## src/rtl/rv_lsu_ctrl.sv

```systemverilog
// Load/store unit controller: turns one MEM-stage request into one or two aligned
// bus beats, merges the returned bytes and reports a single completion pulse.
module rv_lsu_ctrl #(
  parameter int XLEN             = 32,
  parameter int MISALIGNED_SPLIT = 1
) (
  input  logic            clk_i,
  input  logic            rst_ni,
  input  logic            req_valid_i,
  output logic            req_ready_o,
  input  logic [XLEN-1:0] req_addr_i,
  input  logic [XLEN-1:0] req_wdata_i,
  input  logic            req_write_i,
  input  logic [1:0]      req_size_i,
  input  logic            req_unsigned_i,
  input  logic [4:0]      req_rd_i,
  output logic            bus_req_o,
  input  logic            bus_gnt_i,
  output logic [XLEN-1:0] bus_addr_o,
  output logic            bus_we_o,
  output logic [XLEN/8-1:0] bus_be_o,
  output logic [XLEN-1:0] bus_wdata_o,
  input  logic            bus_rvalid_i,
  input  logic [XLEN-1:0] bus_rdata_i,
  input  logic            bus_err_i,
  output logic            rsp_valid_o,
  output logic [XLEN-1:0] rsp_rdata_o,
  output logic [4:0]      rsp_rd_o,
  output logic            rsp_err_o,
  output logic            rsp_misaligned_o
);

  localparam int NB   = XLEN / 8;
  localparam int OFFW = $clog2(NB);
  localparam int SPAN = 2 * XLEN;

  typedef enum logic [2:0] {IDLE, REQ0, WAIT0, REQ1, WAIT1, RESP} state_t;

  state_t          state;
  logic [OFFW-1:0] off_q;
  logic [1:0]      size_q;
  logic            write_q;
  logic            unsigned_q;
  logic            split_q;
  logic            fault_q;
  logic [NB-1:0]   be_hi_q;
  logic [XLEN-1:0] wdata_hi_q;
  logic [SPAN-1:0] rbuf_q;

  // Extract the addressed bytes from the two-beat span and extend them to XLEN.
  function automatic logic [XLEN-1:0] load_fmt(input logic [SPAN-1:0] span,
                                               input logic [OFFW-1:0] off,
                                               input logic [1:0]      size,
                                               input logic            uns);
    logic [SPAN-1:0]        sh;
    logic signed [XLEN-1:0] v;
    int                     pad;
    sh  = span >> {off, 3'b000};
    pad = XLEN - (8 << size);
    if (pad < 0) pad = 0;
    v = $signed(sh[XLEN-1:0] << pad);
    if (uns) return $unsigned(v) >> pad;
    return $unsigned(v >>> pad);
  endfunction

  logic [OFFW-1:0] req_off;
  int              req_bytes;
  logic [2*NB-1:0] req_mask;
  logic [SPAN-1:0] req_wspan;
  logic            req_split;
  logic            req_fault;
  logic [XLEN-1:0] beat0_addr;
  logic [SPAN-1:0] rspan;
  logic [XLEN-1:0] rsp_data;

  always_comb begin
    req_off    = req_addr_i[OFFW-1:0];
    req_bytes  = 1 << req_size_i;
    req_mask   = (((2*NB)'(1) << req_bytes) - (2*NB)'(1)) << req_off;
    req_wspan  = {{XLEN{1'b0}}, req_wdata_i} << {req_off, 3'b000};
    req_split  = (int'(req_off) + req_bytes) > NB;
    req_fault  = ((XLEN == 32) && (req_size_i == 2'b11)) ||
                 (req_split && (MISALIGNED_SPLIT == 0));
    beat0_addr = {req_addr_i[XLEN-1:OFFW], {OFFW{1'b0}}};
  end

  // The beat arriving this cycle is merged in so the response can be registered
  // on the same edge that leaves the wait state.
  always_comb begin
    rspan = rbuf_q;
    if (state == WAIT0) rspan[XLEN-1:0]    = bus_rdata_i;
    if (state == WAIT1) rspan[SPAN-1:XLEN] = bus_rdata_i;
    rsp_data = write_q ? '0 : load_fmt(rspan, off_q, size_q, unsigned_q);
  end

  assign req_ready_o = (state == IDLE);

  always_ff @(posedge clk_i or negedge rst_ni) begin
    if (!rst_ni) begin
      state            <= IDLE;
      off_q            <= '0;
      size_q           <= '0;
      write_q          <= 1'b0;
      unsigned_q       <= 1'b0;
      split_q          <= 1'b0;
      fault_q          <= 1'b0;
      be_hi_q          <= '0;
      wdata_hi_q       <= '0;
      rbuf_q           <= '0;
      bus_req_o        <= 1'b0;
      bus_addr_o       <= '0;
      bus_we_o         <= 1'b0;
      bus_be_o         <= '0;
      bus_wdata_o      <= '0;
      rsp_valid_o      <= 1'b0;
      rsp_rdata_o      <= '0;
      rsp_rd_o         <= '0;
      rsp_err_o        <= 1'b0;
      rsp_misaligned_o <= 1'b0;
    end else begin
      rsp_valid_o <= 1'b0;
      case (state)
        IDLE: begin
          if (req_valid_i) begin
            off_q            <= req_off;
            size_q           <= req_size_i;
            write_q          <= req_write_i;
            unsigned_q       <= req_unsigned_i;
            split_q          <= req_split;
            fault_q          <= req_fault;
            be_hi_q          <= req_mask[2*NB-1:NB];
            wdata_hi_q       <= req_wspan[SPAN-1:XLEN];
            rbuf_q           <= '0;
            rsp_rd_o         <= req_rd_i;
            rsp_err_o        <= 1'b0;
            rsp_misaligned_o <= 1'b0;
            // Faulting requests never touch the bus, so its outputs keep their old values.
            if (!req_fault) begin
              bus_req_o   <= 1'b1;
              bus_addr_o  <= beat0_addr;
              bus_we_o    <= req_write_i;
              bus_be_o    <= req_mask[NB-1:0];
              bus_wdata_o <= req_wspan[XLEN-1:0];
            end
            state <= REQ0;
          end
        end
        REQ0: begin
          if (fault_q) begin
            rsp_misaligned_o <= 1'b1;
            rsp_valid_o      <= 1'b1;
            rsp_rdata_o      <= rsp_data;
            state            <= RESP;
          end else if (bus_gnt_i) begin
            bus_req_o <= 1'b0;
            state     <= WAIT0;
          end
        end
        WAIT0: begin
          if (bus_rvalid_i) begin
            rbuf_q[XLEN-1:0] <= bus_rdata_i;
            if (bus_err_i || !split_q) begin
              rsp_err_o   <= bus_err_i;
              rsp_valid_o <= 1'b1;
              rsp_rdata_o <= rsp_data;
              state       <= RESP;
            end else begin
              bus_req_o   <= 1'b1;
              bus_addr_o  <= bus_addr_o + XLEN'(NB);
              bus_be_o    <= be_hi_q;
              bus_wdata_o <= wdata_hi_q;
              state       <= REQ1;
            end
          end
        end
        REQ1: begin
          if (bus_gnt_i) begin
            bus_req_o <= 1'b0;
            state     <= WAIT1;
          end
        end
        WAIT1: begin
          if (bus_rvalid_i) begin
            rbuf_q[SPAN-1:XLEN] <= bus_rdata_i;
            rsp_err_o           <= bus_err_i;
            rsp_valid_o         <= 1'b1;
            rsp_rdata_o         <= rsp_data;
            state               <= RESP;
          end
        end
        RESP:    state <= IDLE;
        default: state <= IDLE;
      endcase
    end
  end

endmodule
```

## config.mk

```make
export PLATFORM = asap7
export DESIGN_NAME = rv_lsu_ctrl
export DESIGN_NICKNAME = d
export VERILOG_FILES = /design/src/rtl/rv_lsu_ctrl.sv
export SDC_FILE = /design/constraint.sdc
export NUM_CORES = 1
export LEC_CHECK = 0
export BUFFER_PORTS_ARGS = -buffer_cell BUFx2_ASAP7_75t_R
export CORE_MARGIN = 1.2
export CORE_UTILIZATION = 40
export CORNER = BC
export DETAILED_ROUTE_END_ITERATION = 10
export SYNTH_ARGS = -nofsm -noshare
export SYNTH_HDL_FRONTEND = slang
export SYNTH_SLANG_ARGS = --single-unit
```

## constraint.sdc

```tcl
# times in ps, capacitances in fF
create_clock -name clk_i -period 280 [get_ports clk_i]
set_clock_uncertainty 5 [all_clocks]
set_input_delay 14 -clock clk_i [delete_from_list [all_inputs] [get_ports clk_i]]
set_output_delay 14 -clock clk_i [all_outputs]
set_load 0.5 [all_outputs]
```

# == Word level (Yosys, flattened, before mapping) ==
# Cells that the tools add are included.
# op_classes
addsub,4
n_mul,0
div_mod_pow,0
n_lt_le_gt_ge,2
n_eq_ne,15
n_shift,9
n_mux,58
bitwise,1
n_reduce_logical,19
# ops
operator,count
$mux 32,19
$pmux 32 s2,4
$pmux 32 s3,1
$mux 64,1
$shl 32x5->64,1
$shr 64x5->32,1
$add 3x32->32,1
$add 32x3->32 const B,1
$gt 32x4->1 const B,1
$lt 32x1->1 const B,1
$shl 1x2->32 const A,1
$shl 1x32->8 const A,1
$shl 32x32->32,1
$shl 4x2->32 const A,1
$shr 32x32->32,1
$sshr 32x32->32,1
$sub 7x32->32 const A,1
$mux 3,7
$reduce_and 5->1,4
$mux 1,16
$mux 4,4
$ne 2x2->1 const B,8
$pmux 3 s5,1
$reduce_and 3->1,4
21 further kinds,26
# totals
regBits,221
latchBits,0
mem_bits_rw,0
rom_bits,0
inputBits,111
out_inout_bits,111
memories,0

# == Logic depth before layout (Yosys ltp) ==
# logic_depth
depth_word,12
ltp_mapped,9
mapped_depth_nobuf,6

# == Least setup slack after synthesis ==
# OpenSTA, ideal clock, no wires.
# synth_path
kind,flip-flop to flip-flop
from,reg state[0]
to,reg bus_be_o[0]
arrival_time_ps,228.5
slack_ps,31.8
stages_incl_launch_ff,8
n_path_buf,3
synth_period_minus_slack_ps,248.2
cell_sequence,DFFASRHQNx1 > BUFx3 > NAND2x1 > OA33x2 > AND3x1 > BUFx2 > BUFx2 > OA21x2
# synth_via
elab_chain_cells,3
elab_cells_between_ends,9
classes_between,eq/ne: 5; mux: 1; reduce/logical: 3
# synth_rtl
item,line_no,text
"start, declared",39,state_t state;
"start signal, assigned",100,state <= IDLE;
"start signal, assigned",145,state <= REQ0;
"start signal, assigned",153,state <= RESP;
$eq 3x2->1 or $logic_not 3->1 (tied branches),122,case (state)
$ne 2x2->1 (no source line) or $reduce_bool 2->1 (tied branches),-,
$reduce_and 5->1 (no source line),-,
"end signal, assigned",142,bus_be_o <= req_mask[NB-1:0];
"end signal, assigned",170,bus_be_o <= be_hi_q;
"end, declared",21,"output logic [XLEN/8-1:0] bus_be_o,"
# Parallel ways exist; a longest one is shown, timed or not.
# A chain may end at the register's enable or synchronous reset.

# == Worst setup path after layout ==
# layout_path
from,reg state[1]
to,reg bus_wdata_o[0]
# layout_via
elab_chain_cells,3
elab_cells_between_ends,9
classes_between,eq/ne: 5; mux: 1; reduce/logical: 3
# layout_rtl
item,line_no,text
$eq 3x2->1 or $logic_not 3->1 (tied branches),122,
$ne 2x2->1 (no source line) or $reduce_bool 2->1 (tied branches),-,
$reduce_and 5->1 (no source line),-,
"end signal, assigned",143,bus_wdata_o <= req_wspan[XLEN-1:0];
"end signal, assigned",171,bus_wdata_o <= wdata_hi_q;
"end, declared",22,"output logic [XLEN-1:0] bus_wdata_o,"
# Parallel ways exist; a longest one is shown, timed or not.

==> flow_summary.ini <==
[run_status]
run_status = completed

[logic_synthesis]
synth-seq-cells = 201
synth.cell_area_sq_um = 183
netlist_instances = 1388
yosys.cell_types.count = 38
avgSynthCellArea_sq_um = 0.132
netlist.area_leader.share = 0.416
ys.warnings.count = 1
ranking_of_synthesized_cells_by_area = DFFASRHQNx1_ASAP7_75t_R, AO21x1_ASAP7_75t_R, INVx1_ASAP7_75t_R, OR3x1_ASAP7_75t_R, AO221x1_ASAP7_75t_R
post-synth-top-area-cell = DFFASRHQNx1_ASAP7_75t_R
ys_seq_area_frac = 0.416

[clock_tree]
worst_skew_pair.late_latency_ps = 64
tritoncts_num_sinks = 201
numCtsBuffers = 13
postCtsResizedCells = 0
root_buffer = BUFx8_ASAP7_75t_R
clk_buf_depth = 3
hold_buffers = 278
clk_pin_slew_worst_paths_ps = 15
number_of_buffers_inserted_by_post_cts_setup_repair = 0
h_tree_depth = 1
tritoncts_clock_tree = built

[detailed_routing]
detailroute.via_count = 16300
final_wirelength_um = 5420
m4_length_um = 609
wl_per_cell_um = 2.46
remaining_drc_errors = 0
routed.top_layer = M5
drt_first_pass_iters = 7
antenna_violating_nets_left = 0
vias_per_cell = 7.38
detail_route.iter0.violations = 525
route.layer.m2.wl_um = 1950
m3_wirelength_um = 2650

[grt]
first_pass_grt_wire_length_um = 8160
grt_start_max_net_pins = 53
grt_overflow_total = 0
global_route.usage.total = 0.112
first_global_vias = 14800

[critical_path]
critPathBufInv = 3
critPathCaptureType = flop
cpMaxStageDelayCell = DFFASRHQNx1_ASAP7_75t_R
rrSetupSlack_ps = 10
worstPathRequired_ps = 321
worstSetupStartpointType = flop
worstSetupStartpoint = state[1]
crit_end = bus_wdata_o[0]
crit-reg2reg-launch = state[1]
worst_r2r_endpoint = bus_wdata_o[0]
worst_ep_arrival_time_ps = 311
ff2ff_path_depth = 8
critical_path.max_fanout = 24
crit_family = buffers and inverters
cells_traversed_along_the_worst_timing_path = BUFx6f, AND2x2, AO21x1, NAND3x2, BUFx3, AO221x1, BUFx2, OA21x2
critical_path.max_stage_delay_ps = 55
path_depth = 8
criticalPathCategory = flop to flop

[sta]
final.setup.worst_slack_ps = 10.3
rsz0062_at_grt = false
setup_viol_count_final = 0
worst_slew_pin_slew_ps = 159
report.final.hold_viol_count = 0
clock.fmax_mhz = 3710
timing.slew.headroom = 0.504
period_share = 0.963
slew_viol_final = 0
period_needed_ps = 270
setup-tns-final_ps = 0
whs_ps = 0.948

[placed_design]
gpl.final_weighted_congestion = 0.598
portBuffers = 219
pre_cts_ws_ps = 25.0
dp.final_hpwl_um = 3890

[power_and_ir_drop]
power.static_leakage_nw = 117
cellPowerDensity_nw_per_um2 = 28300
totalPowerFinal_mw = 6.64
peakVddDrop_mv = 10.3

[layout]
layout.cells.most_common = BUFx2_ASAP7_75t_R
layout_common_cells = BUFx2_ASAP7_75t_R, INVx1_ASAP7_75t_R, DFFASRHQNx1_ASAP7_75t_R, TIEHIx1_ASAP7_75t_R, AO21x1_ASAP7_75t_R
area_growth_syn_to_layout_pct = 28.3
n_antenna_cell = 0
final.fill_count = 2459
final_util = 0.523
design.final.nets = 2154
fraction_of_final_layout_cells_sized_beyond_drive_strength_1 = 0.388

[min_path]
hold_class = input port to flop

[floorplan]
ios = 222
fp.dieArea_sq_um = 566
rows = 78
floorplan.initialDensity = 0.407
die_height_um = 23.8
fp.coreArea_sq_um = 449
fp.dieW_um = 23.8

[job]
drv.max_cap_violation_count = 0
-- synthesized netlist by cell type --
cell type	instances
BUFx6f_ASAP7_75t_R	3
NAND2x2_ASAP7_75t_R	1
OA21x2_ASAP7_75t_R	64
AOI21x1_ASAP7_75t_R	58
DFFASRHQNx1_ASAP7_75t_R	201
INVx1_ASAP7_75t_R	218
OR3x1_ASAP7_75t_R	95
OAI21x1_ASAP7_75t_R	42
OA31x2_ASAP7_75t_R	12
OR2x2_ASAP7_75t_R	18
AO32x1_ASAP7_75t_R	24
AO211x2_ASAP7_75t_R	1
NAND3x1_ASAP7_75t_R	1
TIELOx1_ASAP7_75t_R	1
AO21x1_ASAP7_75t_R	161
AOI211x1_ASAP7_75t_R	7
TIEHIx1_ASAP7_75t_R	1
OA211x2_ASAP7_75t_R	56
AND3x1_ASAP7_75t_R	74
OR4x1_ASAP7_75t_R	6
OR3x2_ASAP7_75t_R	3
BUFx2_ASAP7_75t_R	103
AO22x1_ASAP7_75t_R	29
AND4x1_ASAP7_75t_R	11
OAI22x1_ASAP7_75t_R	2
OA33x2_ASAP7_75t_R	1
AND2x2_ASAP7_75t_R	55
OR2x4_ASAP7_75t_R	2
AO221x1_ASAP7_75t_R	52
BUFx3_ASAP7_75t_R	10
AND5x1_ASAP7_75t_R	1
NOR2x1_ASAP7_75t_R	37
OR3x4_ASAP7_75t_R	1
XNOR2x2_ASAP7_75t_R	1
AOI22x1_ASAP7_75t_R	3
OR5x1_ASAP7_75t_R	5
NAND2x1_ASAP7_75t_R	27
OR4x2_ASAP7_75t_R	1
-- per-layer routing --
layer	GRT usage	vias up
M1	-	5944
M2	0.264	8996
M3	0.229	1194
M4	0.0289	149
M5	0.0274	0
M6	0	0
M7	0	-
-- stage by stage --
stage / cell area (sq um) / instances
after floorplan: 192 / 1589
after global placement: 210 / 1906
after detailed placement: 210 / 1906
after CTS: 235 / 2206
after global routing: 235 / 2206
final: 235 / 2206
-- worst reg2reg max path, delay by kind of cell (launching register included) --
kind / cells / stage delay (ps)
AO/OA/AOI/OAI: 3 / 63
buffers and inverters: 3 / 71
flip-flops: 1 / 55
AND/OR/NAND/NOR: 2 / 57
-- power by group --
part / internal [mW] / total, mW / switching, mW / leakage, nW
Clock: 0.458 / 0.867 / 0.409 / 4.74
Combinational: 1.83 / 3.74 / 1.91 / 89.7
Sequential: 1.70 / 2.03 / 0.330 / 22.5
Total: 3.99 / 6.64 / 2.65 / 117
-- kinds of logic (layout without fill, tap and decap cells) --
group | Yosys count | in the layout | share of synthesized area
other | 2 | 203 | 0.000478
buffers and inverters | 334 | 795 | 0.100
AND/OR/NAND/NOR | 338 | 338 | 0.166
AO/OA/AOI/OAI | 512 | 512 | 0.317
XOR/XNOR | 1 | 1 | 0.000876
flip-flops | 201 | 201 | 0.416
-- flip-flops by register name, summed over array words and instances (netlist names), 3 cells and up --
| signal | cells |
|---|---|
| rbuf_q | 56 |
| bus_wdata_o | 32 |
| rsp_rdata_o | 32 |
| bus_addr_o | 30 |
| wdata_hi_q | 24 |
| rsp_rd_o | 5 |
| bus_be_o | 4 |
| be_hi_q | 3 |
| state | 3 |
-- worst min path at each step --
stage | start | end | slack [ps] | cells past startpoint
after CTS | req_wdata_i[15] | bus_wdata_o[31] | 0.03 | 6
final | bus_gnt_i | state[1] | 0.9 | 6
after detailed placement | req_wdata_i[28] | wdata_hi_q[20] | 25 | 2
after floorplan | rst_ni | be_hi_q[0] | -8 | 0
after global routing | bus_gnt_i | state[1] | 0.3 | 6
after global placement | req_wdata_i[31] | wdata_hi_q[23] | 25 | 2
-- layout make-up --
class                           instances  area, sq um  share of cell area
Multi-Input combinational cell        851         88.6               0.377
Sequential cell                       201         76.2               0.325
Timing Repair Buffer                  555         42.1               0.179
Inverter                              218         9.54              0.0406
Tie cell                              203         8.88              0.0378
Tap cell                              156         4.55              0.0194
Clock buffer                           18         4.52              0.0193
Clock inverter                          4        0.408             0.00174
No activity file was read; power rests on OpenSTA's default activity.
